$ cat src/rtl/branch_resolve_unit.sv
// Branch resolution stage: resolves RV32 conditional branches, trains a 2-bit
// bimodal history table and returns a registered result with perf counters.
module branch_resolve_unit #(
    parameter int XLEN      = 32,
    parameter int BHT_DEPTH = 64,
    parameter int CNT_W     = 32
) (
    input  logic             clk,
    input  logic             rst_n,
    input  logic [XLEN-1:0]  pred_pc,
    output logic             pred_taken,
    input  logic             ex_valid,
    output logic             ex_ready,
    input  logic [6:0]       ex_opcode,
    input  logic [2:0]       ex_funct3,
    input  logic [12:0]      ex_imm,
    input  logic [XLEN-1:0]  ex_rs1,
    input  logic [XLEN-1:0]  ex_rs2,
    input  logic [XLEN-1:0]  ex_pc,
    input  logic             ex_pred_taken,
    input  logic             flush,
    output logic             res_valid,
    input  logic             res_ready,
    output logic             res_is_branch,
    output logic             res_taken,
    output logic             res_mispredict,
    output logic             res_misaligned,
    output logic             res_illegal,
    output logic [XLEN-1:0]  res_next_pc,
    output logic [CNT_W-1:0] perf_branches,
    output logic [CNT_W-1:0] perf_mispredicts
);
    localparam int         IDX_W      = $clog2(BHT_DEPTH);
    localparam logic [6:0] OPC_BRANCH = 7'b1100011;

    function automatic logic [1:0] bht_train(input logic [1:0] s, input logic taken);
        if (taken) return (s == 2'b11) ? s : s + 2'b01;
        else       return (s == 2'b00) ? s : s - 2'b01;
    endfunction

    function automatic logic [CNT_W-1:0] sat_inc(input logic [CNT_W-1:0] c);
        return (&c) ? c : c + 1'b1;
    endfunction

    logic [1:0]       bht_q [BHT_DEPTH];
    logic [1:0]       bht_d [BHT_DEPTH];
    logic             res_valid_q, res_valid_d;
    logic             res_is_branch_q, res_is_branch_d;
    logic             res_taken_q, res_taken_d;
    logic             res_mispredict_q, res_mispredict_d;
    logic             res_misaligned_q, res_misaligned_d;
    logic             res_illegal_q, res_illegal_d;
    logic [XLEN-1:0]  res_next_pc_q, res_next_pc_d;
    logic [CNT_W-1:0] perf_branches_q, perf_branches_d;
    logic [CNT_W-1:0] perf_mispredicts_q, perf_mispredicts_d;

    logic signed [XLEN-1:0] rs1_s, rs2_s;
    logic [XLEN-1:0]        imm_ext, target, seq_pc;
    logic                   is_branch, illegal, legal_branch, cond, taken, mispredict, accept;
    logic [IDX_W-1:0]       ex_idx, pred_idx;
    logic                   unused_ok;

    assign pred_idx   = pred_pc[IDX_W+1:2];
    assign ex_idx     = ex_pc[IDX_W+1:2];
    assign pred_taken = bht_q[pred_idx][1];
    assign unused_ok  = ^{pred_pc, ex_imm[0]};

    assign ex_ready = !flush && (!res_valid_q || res_ready);
    assign accept   = ex_valid && ex_ready;

    assign rs1_s   = ex_rs1;
    assign rs2_s   = ex_rs2;
    assign imm_ext = {{(XLEN-12){ex_imm[12]}}, ex_imm[11:1], 1'b0};
    assign target  = ex_pc + imm_ext;
    assign seq_pc  = ex_pc + XLEN'(4);

    assign is_branch    = (ex_opcode == OPC_BRANCH);
    assign illegal      = is_branch && (ex_funct3[2:1] == 2'b01);
    assign legal_branch = is_branch && !illegal;

    always_comb begin
        cond = 1'b0;
        case (ex_funct3)
            3'b000:  cond = (ex_rs1 == ex_rs2);
            3'b001:  cond = (ex_rs1 != ex_rs2);
            3'b100:  cond = (rs1_s < rs2_s);
            3'b101:  cond = (rs1_s >= rs2_s);
            3'b110:  cond = (ex_rs1 < ex_rs2);
            3'b111:  cond = (ex_rs1 >= ex_rs2);
            default: cond = 1'b0;
        endcase
    end

    assign taken      = legal_branch && cond;
    assign mispredict = (taken != ex_pred_taken);

    always_comb begin
        res_valid_d        = res_valid_q;
        res_is_branch_d    = res_is_branch_q;
        res_taken_d        = res_taken_q;
        res_mispredict_d   = res_mispredict_q;
        res_misaligned_d   = res_misaligned_q;
        res_illegal_d      = res_illegal_q;
        res_next_pc_d      = res_next_pc_q;
        perf_branches_d    = perf_branches_q;
        perf_mispredicts_d = perf_mispredicts_q;
        bht_d              = bht_q;

        if (flush) begin
            res_valid_d = 1'b0;
        end else if (accept) begin
            res_valid_d      = 1'b1;
            res_is_branch_d  = is_branch;
            res_taken_d      = taken;
            res_mispredict_d = mispredict;
            res_misaligned_d = taken && (target[1:0] != 2'b00);
            res_illegal_d    = illegal;
            res_next_pc_d    = taken ? target : seq_pc;
            if (legal_branch) begin
                bht_d[ex_idx]   = bht_train(bht_q[ex_idx], taken);
                perf_branches_d = sat_inc(perf_branches_q);
                if (mispredict) perf_mispredicts_d = sat_inc(perf_mispredicts_q);
            end
        end else if (res_ready) begin
            res_valid_d = 1'b0;
        end
    end

    always_ff @(posedge clk or negedge rst_n) begin
        if (!rst_n) begin
            res_valid_q        <= 1'b0;
            res_is_branch_q    <= 1'b0;
            res_taken_q        <= 1'b0;
            res_mispredict_q   <= 1'b0;
            res_misaligned_q   <= 1'b0;
            res_illegal_q      <= 1'b0;
            res_next_pc_q      <= '0;
            perf_branches_q    <= '0;
            perf_mispredicts_q <= '0;
            for (int i = 0; i < BHT_DEPTH; i++) bht_q[i] <= 2'b01;
        end else begin
            res_valid_q        <= res_valid_d;
            res_is_branch_q    <= res_is_branch_d;
            res_taken_q        <= res_taken_d;
            res_mispredict_q   <= res_mispredict_d;
            res_misaligned_q   <= res_misaligned_d;
            res_illegal_q      <= res_illegal_d;
            res_next_pc_q      <= res_next_pc_d;
            perf_branches_q    <= perf_branches_d;
            perf_mispredicts_q <= perf_mispredicts_d;
            bht_q              <= bht_d;
        end
    end

    assign res_valid        = res_valid_q;
    assign res_is_branch    = res_is_branch_q;
    assign res_taken        = res_taken_q;
    assign res_mispredict   = res_mispredict_q;
    assign res_misaligned   = res_misaligned_q;
    assign res_illegal      = res_illegal_q;
    assign res_next_pc      = res_next_pc_q;
    assign perf_branches    = perf_branches_q;
    assign perf_mispredicts = perf_mispredicts_q;
endmodule

$ cat config.mk
export PLATFORM = ihp-sg13g2
export DESIGN_NAME = branch_resolve_unit
export DESIGN_NICKNAME = d
export VERILOG_FILES = /design/src/rtl/branch_resolve_unit.sv
export SDC_FILE = /design/constraint.sdc
export NUM_CORES = 1
export LEC_CHECK = 0
export BUFFER_PORTS_ARGS = -buffer_cell sg13g2_buf_2
export CELL_PAD_IN_SITES_DETAIL_PLACEMENT = 1
export CELL_PAD_IN_SITES_GLOBAL_PLACEMENT = 2
export CORE_ASPECT_RATIO = 0.7
export CORE_MARGIN = 24
export CORE_UTILIZATION = 35
export CTS_CLUSTER_DIAMETER = 200
export DETAILED_ROUTE_END_ITERATION = 10
export PLACE_DENSITY = 0.86
export SYNTH_ARGS = -nofsm -noshare
export SYNTH_HDL_FRONTEND = slang
export SYNTH_SLANG_ARGS = --single-unit
$ cat constraint.sdc
create_clock -name clk -period 1.85 [get_ports clk]
set_input_delay 0.0925 -clock clk [delete_from_list [all_inputs] [get_ports clk]]
set_output_delay 0.0925 -clock clk [all_outputs]
set_load 0.01 [all_outputs]
==> flow_summary.toml, run 1 <==
[run_status]
run_status = "complete, but fails checks"
violations = "negative setup slack"

[clock_tree]
cts_sinks = 230
clkLatencyLatePin_ns = 0.26
cts_buffers = 38
cts_tree = "built"
clock_tree.root_cell = "sg13g2_buf_16"
clk_pin_slew_worst_paths_ns = 0.02
deepest_clock_path_buffer_count = 3
clock_tree.htree_level_count = 3

[yosys]
post_synth_num_cell_types = 41
yosysWarningCount = 1
yosys_most_used_dff = "sg13g2_dfrbpq_1"
leading_cell_types_by_count_after_synthesis = "sg13g2_nand2_1 (294), sg13g2_dfrbpq_1 (230), sg13g2_o21ai_1 (205), sg13g2_xnor2_1 (98), sg13g2_buf_1 (89)"
syn_area_um2 = 26630
synth_cells = 1639
library_cell_with_the_highest_instance_count_after_synthesis = "sg13g2_nand2_1"
ys_seq_area_frac = 0.4232
postSynthNetCount = 1796
synthesis.area_per_instance_um2 = 16.25
synthDominantCellAreaShare = 0.4232
synth_largest_area_cell = "sg13g2_dfrbpq_1"
yosys_register_bits = 230
ys_top_cells_by_area = "sg13g2_dfrbpq_1 (42%), sg13g2_nand2_1 (8.0%), sg13g2_mux4_1 (7.9%)"

[sta]
fanout_violations = 0
final_hold_violating_endpoints = 0
setup_viol = 191
timing_worst_slew_pin_value_ns = 0.3108
setup_ws_ns = -0.3266
max-slew-margin-rel = 0.8760
fin_hold_ws_ns = 0.04524
totalNegativeSetupSlack_ns = -41.57
skew_ns = 0.005116
clock.fmax_mhz = 459.4
timing_max_transition_violations_final = 0
layout_min_cycle_time_ns = 2.177
final.period_utilization = 1.177
rsz_0062_raised_after_global_routing = "true"

[pwr]
vdd.ir_drop.worst_uv = 11060
clock_power_share = 0.373
cellLeakagePower_nw = 2557
power_density_nw_per_um2 = 375.5
power.sequential.fraction = 0.534
switchingPower_w = 0.002269
cellInternalPower_w = 0.01067
power.switching_fraction = 0.1754
power.share.combinational = 0.094
totalPowerFinal_w = 0.01294

[critical_path]
worst-path-buf-inv = 7
category_of_the_critical_setup_timing_path = "input pin to register"
worstPathArrival_ns = 2.31
crit_path_max_fanout = 8
worst_path_dominant_cell_family = "simple AND/OR/NAND/NOR gates"
worst-endpoint-required_ns = 1.98
worstSetupEndpointType = "register"
sort_of_element_at_the_start_of_the_critical_path = "input pin"
chain_of_cells_forming_the_critical_path = "buf_8 > buf_2 > nand2b_1 > nor2b_2 > a22oi_1 > a221oi_1 > nand3b_1 > a221oi_1 > buf_1 > a21oi_2 > nor4_2 > buf_2 > xor2_1 > buf_4 > nor3_2 > buf_8 > buf_16 > nand4_1 > xnor2_1"
slowest_delay_ns = 0.26
cpMaxStageDelayCell = "sg13g2_a221oi_1"

[floorplanning]
taps = 0
fp.dieH_um = 278.8
std_cell_rows = 60
core_region_area_um2 = 74680
initial_utilization = 0.3566
io_pins = 261
design.die.area_um2 = 105300
floorplan.die.width_um = 377.7

[job]
cap_viol_max_count = 0

[placed_design]
io_buffer_count = 233
place_hpwl_um = 59750
placedCellCount = 2067
finalWeightedCongestion = 0.5210

[layout]
final_core_utilization = 0.4615
design.final.nets = 2315
area_growth_syn_to_layout_pct = 29.42
finish.cell_count_without_fillers = 2160
final_layout_size_suffix_gt1_frac = 0.2273
diodes = 0
filler_cell_count = 5079

[drt]
drc_violations_left = 0
vias_per_cell = 6.405
dr.first_iter.drc_count = 833
vias = 13834
detail-route-antenna-nets = 0
dr.pass1.iters = 5
routed_wire_length_per_instance_um = 34.85
total_routed_wirelength_um = 75280

[global_route]
antenna_violations_before_repair = 0
grt_start_max_net_pins = 9
grtUsageTotal = 0.08935
grt_first_pass_wirelength_um = 109800
first_global_vias = 14585
grt_overflow_total = 0

[hold_path]
worst_hold_path_type = "input pin to register"
cell usage in the layout (no fill, tap or decap), types with 33 or more instances in the layout:
cell type	count
sg13g2_nand2_1	281
sg13g2_buf_2	252
sg13g2_buf_8	47
sg13g2_o21ai_1	205
sg13g2_buf_1	286
sg13g2_nand2b_1	41
sg13g2_nor2_1	66
sg13g2_a21oi_1	33
sg13g2_nand3_1	57
sg13g2_xor2_1	38
sg13g2_nand4_1	36
sg13g2_and2_1	36
sg13g2_mux4_1	55
sg13g2_buf_16	80
sg13g2_xnor2_1	98
sg13g2_inv_1	44
sg13g2_dfrbpq_1	227
metrics by stage:
stage          cell area (um2)  setup WS [ns]
2_1_floorplan            26680       -0.03903
3_3_place_gp             30280        -0.5217
3_5_place_dp             30280        -0.6294
4_1_cts                  33690        -0.2249
5_1_grt                  34460        -0.4270
6_report                 34460        -0.3266
area by class of cell:
cell class                      instances  area (um2)  share of cell area
Multi-Input combinational cell       1204       13620              0.3951
Sequential cell                       230       11270              0.3271
Timing Repair Buffer                  639        7461              0.2165
Clock buffer                           41        1860             0.05396
Inverter                               45       246.8            0.007160
Clock inverter                          1       7.258           0.0002106
routing by layer:
| metal | up-vias | global-route usage | wire, um |
|---|---|---|---|
| Metal1 | 6904 | - | - |
| Metal2 | 6634 | 0.2299 | 42080 |
| Metal3 | 292 | 0.1343 | 30880 |
| Metal4 | 4 | 0.003764 | 2275 |
| Metal5 | - | 0 | 40 |
power groups by stage:
stage               Clock, W  Sequential [W]  Combinational [W]
finish               0.00483         0.00691            0.00121
floorplan                  0         0.00697           0.000606
CTS                  0.00485         0.00690            0.00117
global placement           0         0.00695            0.00111
global route         0.00505         0.00691            0.00131
detailed placement         0         0.00696            0.00114
timing repair:
item | in CTS | in global routing
setup buffers | 30 | 32
hold buffers | 2 | 0
gates resized for setup | 112 | 83
pin swaps | 136 | 79
hold endpoints to repair | 1 | 0
setup endpoints to repair | 196 | 221
flip-flops by register name (all words and copies together) (netlist names):
register and cells:
bht_q 128, perf_branches 32, perf_mispredicts 32, res_illegal 1, res_is_branch 1, res_misaligned 1
res_mispredict 1, res_next_pc 32, res_taken 1, res_valid 1
final timing paths:
kind                                                  from                          endpoint  slack, ns  cells past startpoint
max in group asynchronous                            rst_n     perf_branches[17]$_DFFE_PN0P_       1.03                      4
hold reg to reg                res_next_pc[16]$_DFFE_PN0P_       res_next_pc[16]$_DFFE_PN0P_       0.28                      2
setup / recovery                                 ex_rs1[3]  perf_mispredicts[18]$_DFFE_PN0P_      -0.33                     19
min in group asynchronous                            rst_n             bht_q[22]$_DFFE_PN1P_       0.14                      1
setup reg to reg           perf_mispredicts[2]$_DFFE_PN0P_  perf_mispredicts[12]$_DFFE_PN0P_      -0.06                     14
hold / removal                                    ex_pc[0]        res_next_pc[0]$_DFFE_PN0P_       0.05                      2
logic make-up after synthesis:
kind of cell | count (synthesis) | share of synthesized area
compound gates | 299 | 0.1084
xor+xnor | 136 | 0.07414
buf+inv | 205 | 0.07604
flops | 230 | 0.4232
mux | 70 | 0.08892
simple gates | 699 | 0.2294
(Power assumes the default switching activity.)
==> run 2: changes to the inputs <==
--- a/config.mk
+++ b/config.mk
@@ -10,10 +10,10 @@
 export CELL_PAD_IN_SITES_GLOBAL_PLACEMENT = 2
 export CORE_ASPECT_RATIO = 0.7
 export CORE_MARGIN = 24
-export CORE_UTILIZATION = 35
+export CORE_UTILIZATION = 41
 export CTS_CLUSTER_DIAMETER = 200
 export DETAILED_ROUTE_END_ITERATION = 10
-export PLACE_DENSITY = 0.86
+export PLACE_DENSITY = 0.95
 export SYNTH_ARGS = -nofsm -noshare
 export SYNTH_HDL_FRONTEND = slang
 export SYNTH_SLANG_ARGS = --single-unit
==> constraint.sdc (replaced) <==
create_clock -name clk -period 2.7 [get_ports clk]
set_input_delay 0.135 -clock clk [delete_from_list [all_inputs] [get_ports clk]]
set_output_delay 0.135 -clock clk [all_outputs]
set_load 0.01 [all_outputs]
==> run 2 against run 1 <==
Net effect: the flow now finishes without violations; sequential power is 32% lower; critical path depth is 3 lower; sequential share of layout area is 5.0 points higher; register-to-register slack better by 0.34 ns; clock power is 32% lower; setup slack better by 0.58 ns; die area is 13% lower; non-clock buffer count is 273 lower; clock skew is 0.0015 ns higher; cell count is 13% lower; first-iteration DRC count is 33% lower; wire length is 12% lower.
==> flow_summary.toml, run 2 (synthesis results as in run 1) <==
[layout]
top_register = "bht_q"
final_common_cell = "sg13g2_nand2_1"
design.final.nets = 2042
final_cell_area_um2 = 29870
final_layout_size_suffix_gt1_frac = 0.1749
area_growth_syn_to_layout_pct = 12.17
final_cell_mix = "sg13g2_nand2_1 (294), sg13g2_buf_2 (247), sg13g2_dfrbpq_1 (230), sg13g2_o21ai_1 (205), sg13g2_buf_1 (114)"
diodes = 0
number_of_flip_flops_under_the_largest_register_name = 128

[clock_tree]
clk_pin_slew_worst_paths_ns = 0.02
clock_tree.htree_level_count = 3
clock_tree.root_cell = "sg13g2_buf_16"
clkLatencyLatePin_ns = 0.26
cts_tree = "built"
number_of_gates_given_a_new_drive_strength_after_cts = 0
cts_sinks = 230
cts_buffers = 38
deepest_clock_path_buffer_count = 3

[job]
cap_viol_max_count = 0

[sta]
final.period_utilization = 0.9058
final_hold_violating_endpoints = 0
layout_min_cycle_time_ns = 2.446
fin_hold_ws_ns = 0.05587
fanout_violations = 0
timing_worst_slew_pin_value_ns = 0.5570
skew_ns = 0.006642
timing_max_transition_violations_final = 0
clock.fmax_mhz = 408.9
max-slew-margin-rel = 0.7779
setup_viol = 0

[drt]
vias = 12465
total_routed_wirelength_um = 66340
routed_wire_length_per_instance_um = 35.16
detail-route-antenna-nets = 0
vias_per_cell = 6.606
wl_metal4_um = 1079
dr.pass1.iters = 5
drc_violations_left = 0
wl_metal3_um = 31700
metal2Wirelength_um = 33470
dr.first_iter.drc_count = 557

[critical_path]
sort_of_element_at_the_start_of_the_critical_path = "input pin"
cpMaxStageDelayCell = "sg13g2_a221oi_1"
category_of_the_critical_setup_timing_path = "input pin to register"
slowest_delay_ns = 0.32
worstPathArrival_ns = 2.58
worstSetupEndpointType = "register"
worst-endpoint-required_ns = 2.83
crit_path_max_fanout = 7
chain_of_cells_forming_the_critical_path = "buf_2 > nor2b_1 > a221oi_1 > o21ai_1 > o21ai_1 > nand3b_1 > a221oi_1 > a21oi_2 > nor4_2 > xor2_1 > buf_4 > nor3_2 > buf_2 > buf_1 > nand3_1 > xnor2_1"

[floorplanning]
fp.dieH_um = 261.2
initial_utilization = 0.4209
floorplan.die.width_um = 352.6
io_pins = 261
taps = 0
std_cell_rows = 55
design.die.area_um2 = 92110
core_region_area_um2 = 63270

[placed_design]
post_dp_cell_area_um2 = 27970
io_buffer_count = 233
place_hpwl_um = 52870
finalWeightedCongestion = 0.5590

[global_route]
antenna_violations_before_repair = 0
grtUsageTotal = 0.09060
grt_start_max_net_pins = 9
grt_overflow_total = 0
first_global_vias = 13430
grt_first_pass_wirelength_um = 98560

[pwr]
vdd.ir_drop.worst_uv = 7769
totalPowerFinal_w = 0.008751
cellLeakagePower_nw = 2079
power_density_nw_per_um2 = 293.0

[run_status]
run_status = "complete, no violations"

[hold_path]
worst_hold_path_type = "input pin to register"
-- run 2: cell count changes in the layout (fill, tap and decap cells not counted), sizes merged --
cell | previous run | this run
buf | 678 | 406
dlygate4sd3 | 2 | 1
-- run 2: worst max-delay path: cells and delay by family --
family / cells / cell delay, ns
buf+inv: 4 / 0.50
simple gates: 5 / 0.79
xor+xnor: 2 / 0.27
compound gates: 5 / 0.88
-- run 2: metal layers --
layer	part of all wire	global-route usage
Metal4	0.016	0.0004104
Metal2	0.50	0.2076
Metal3	0.48	0.1585
Metal5	0.0013	0
-- run 2: worst paths after layout --
check / to / cells past startpoint / slack (ns) / start
worst max-delay path: perf_mispredicts[3]$_DFFE_PN0P_ / 16 / 0.25 / ex_rs1[11]
worst min-delay path: res_valid$_DFFE_PN0P_ / 3 / 0.06 / ex_valid
worst max register to register: perf_mispredicts[3]$_DFFE_PN0P_ / 12 / 0.28 / perf_mispredicts[3]$_DFFE_PN0P_
worst min register to register: bht_q[92]$_DFFE_PN1P_ / 2 / 0.28 / bht_q[92]$_DFFE_PN1P_
max in group asynchronous: bht_q[63]$_DFFE_PN0P_ / 5 / 1.60 / rst_n
min in group asynchronous: perf_mispredicts[12]$_DFFE_PN0P_ / 1 / 0.19 / rst_n
-- run 2: stage by stage --
step | util | TNS [ns] | cells | setup slack (ns)
2_1_floorplan | - | 0 | 1639 | 0.7029
3_3_place_gp | 0.4420 | -0.03635 | 1842 | -0.03635
3_5_place_dp | 0.4421 | -0.9636 | 1843 | -0.1267
4_1_cts | 0.4719 | 0 | 1886 | 0.1671
5_1_grt | 0.4721 | -0.02911 | 1887 | -0.02911
6_report | 0.4721 | 0 | 1887 | 0.2544
-- run 2: layout make-up --
class	instances	area (um2)
Multi-Input combinational cell	1204	13340
Clock buffer	41	1860
Fill cell	4292	33400
Sequential cell	230	11270
Clock inverter	1	7.258
Timing Repair Buffer	366	3152
Inverter	45	246.8
-- run 2: what timing repair did --
item                                    CTS  global route
hold buffers                              1             0
endpoints found under the setup margin    0            18
setup buffers                             0             1
endpoints found under the hold margin     1             0
-- run 2: power breakdown --
| group | internal [W] | switching [W] |
|---|---|---|
| Combinational | 0.000322 | 0.000398 |
| Clock | 0.00221 | 0.00109 |
| Sequential | 0.00470 | 0.0000304 |
| Total | 0.00723 | 0.00152 |
==> run 3: changes to the inputs <==
==> constraint.sdc (replaced) <==
create_clock -name clk -period 2.7 [get_ports clk]
set_input_delay 0.135 -clock clk [delete_from_list [all_inputs] [get_ports clk]]
set_output_delay 0.135 -clock clk [all_outputs]
set_load 0.1 [all_outputs]
==> run 3 against run 2 <==
Net effect: maximum frequency is 2.3% lower; utilization barely moved; critical path depth down 1; sequential share of layout area is essentially flat; via count increased by 0.73%; global-route usage up 0.053 points; critical path type unchanged; clock-buffer cell count is the same; combinational power is 34% higher; wire length decreased by 0.21%.
==> flow_summary.toml, run 3 (synthesis results as in run 1) <==
[drt]
dr.first_iter.drc_count = 683
vias_per_cell = 6.654
drc_violations_left = 0
vias = 12556
wl_metal3_um = 31420
wl_metal4_um = 1104
detail-route-antenna-nets = 0
total_routed_wirelength_um = 66200
routed_wire_length_per_instance_um = 35.08
dr.pass1.iters = 5
metal2Wirelength_um = 33680

[layout]
filler_cell_count = 4286
number_of_flip_flops_under_the_largest_register_name = 128
final_common_cell = "sg13g2_nand2_1"
finish.cell_count_without_fillers = 1887
top_register = "bht_q"
area_growth_syn_to_layout_pct = 12.15
final_layout_size_suffix_gt1_frac = 0.1749
final_core_utilization = 0.4720
design.final.nets = 2042
final_cell_mix = "sg13g2_nand2_1 (294), sg13g2_buf_2 (248), sg13g2_dfrbpq_1 (230), sg13g2_o21ai_1 (205), sg13g2_buf_1 (114)"
diodes = 0

[clock_tree]
deepest_clock_path_buffer_count = 3
clock_tree.htree_level_count = 3
clkLatencyLatePin_ns = 0.26
cts_sinks = 230
cts_tree = "built"
clock_tree.root_cell = "sg13g2_buf_16"
clk_pin_slew_worst_paths_ns = 0.02
number_of_gates_given_a_new_drive_strength_after_cts = 0
cts_buffers = 38

[critical_path]
worst-endpoint-required_ns = 2.84
category_of_the_critical_setup_timing_path = "input pin to register"
worstPathArrival_ns = 2.64
reg2reg_depth = 12
crit_path_max_fanout = 7
r2r_end = "perf_mispredicts[3]$_DFFE_PN0P_"
worstSetupEndpointType = "register"
rr_startpoint = "perf_mispredicts[3]$_DFFE_PN0P_"
crit_path_from = "ex_rs2[25]"
sort_of_element_at_the_start_of_the_critical_path = "input pin"
worst-r2r-setup-slack_ns = 0.31
crit_end = "perf_mispredicts[3]$_DFFE_PN0P_"

[job]
cap_viol_max_count = 0

[pwr]
power.switching_fraction = 0.1948
vdd.ir_drop.worst_uv = 9336
totalPowerFinal_w = 0.008986
power.share.combinational = 0.108
power.sequential.fraction = 0.526
clock_power_share = 0.366
power_density_nw_per_um2 = 300.9
cellInternalPower_w = 0.007233
cellLeakagePower_nw = 2086
switchingPower_w = 0.001750

[floorplanning]
core_region_area_um2 = 63270
taps = 0
design.die.area_um2 = 92110
floorplan.die.width_um = 352.6
initial_utilization = 0.4209
std_cell_rows = 55
fp.dieH_um = 261.2
io_pins = 261

[sta]
clock.fmax_mhz = 399.4
final.period_utilization = 0.9273
max-slew-margin-rel = 0.7730
timing_max_transition_violations_final = 0
setup_viol = 0
rsz_0062_raised_after_global_routing = "false"
fin_hold_ws_ns = 0.05368
timing_worst_slew_pin_value_ns = 0.5692
layout_min_cycle_time_ns = 2.504
fanout_violations = 0
final_hold_violating_endpoints = 0
skew_ns = 0.006229

[run_status]
run_status = "complete, no violations"

[global_route]
grt_start_max_net_pins = 9
antenna_violations_before_repair = 0
grtUsageTotal = 0.09113
grt_overflow_total = 0
first_global_vias = 13502
grt_first_pass_wirelength_um = 99550

[placed_design]
place_hpwl_um = 53520
placedCellCount = 1843
finalWeightedCongestion = 0.5590
io_buffer_count = 233

[hold_path]
worst_hold_path_type = "input pin to register"
-- run 3: timing repair --
| action | CTS | global route |
|---|---|---|
| endpoints found under the setup margin | 0 | 12 |
| hold buffers | 1 | 0 |
| endpoints found under the hold margin | 1 | 0 |
| setup buffers | 0 | 1 |
-- run 3: area by class of cell --
cell class,instances,area [um2],area share
repair buffers,366,3146,0.1054
clock buffers,41,1860,0.06228
multi-input cells,1204,13340,0.4466
inverters,45,246.8,0.008263
flip-flops and latches,230,11270,0.3773
clock inverters,1,7.258,0.0002430
-- run 3: how the worst min path moves through the flow --
| stage | from | end | slack, ns | cells past startpoint |
|---|---|---|---|---|
| floorplan | flush | res_valid$_DFFE_PN0P_ | 0.19 | 1 |
| global placement | flush | res_valid$_DFFE_PN0P_ | 0.26 | 2 |
| detailed placement | flush | res_valid$_DFFE_PN0P_ | 0.26 | 2 |
| CTS | ex_valid | res_valid$_DFFE_PN0P_ | 0.01 | 3 |
| global route | ex_valid | res_valid$_DFFE_PN0P_ | 0.03 | 3 |
| finish | ex_valid | res_valid$_DFFE_PN0P_ | 0.05 | 3 |
-- run 3: worst max-delay path: stages --
cell	delay (ns)
sg13g2_buf_2	0.07
sg13g2_xnor2_1	0.10
sg13g2_nand4_1	0.23
sg13g2_or4_1	0.31
sg13g2_nor3_1	0.14
sg13g2_a221oi_1	0.16
sg13g2_buf_1	0.12
sg13g2_and4_1	0.10
sg13g2_nor4_2	0.26
sg13g2_xor2_1	0.29
sg13g2_nor3_2	0.22
sg13g2_buf_2	0.17
sg13g2_buf_1	0.12
sg13g2_nand3_1	0.11
sg13g2_xnor2_1	0.11
-- run 3: through the flow --
stage,area (um2),TNS (ns),worst slack (ns)
final,29860,0,0.1962
after global routing,29860,0,0.06122
after CTS,29860,0,0.1791
after detailed placement,27970,-1.454,-0.1246
after global placement,27970,-0.03561,-0.03561
after floorplan,26630,0,0.1228
-- run 3: per-layer routing --
metal,vias up,GRT usage,share of wire
Metal1,6335,-,-
Metal2,6005,0.2117,0.51
Metal3,216,0.1570,0.47
Metal4,0,0.0005472,0.017
Metal5,-,0,0
-- run 3: power groups by stage --
stage | sequential [W] | clock (W) | combinational [W]
final | 0.00473 | 0.00329 | 0.000966
after detailed placement | 0.00477 | 0 | 0.000962
after global placement | 0.00476 | 0 | 0.000942
after floorplan | 0.00502 | 0 | 0.000417
after global routing | 0.00473 | 0.00343 | 0.00103
after CTS | 0.00473 | 0.00330 | 0.000967
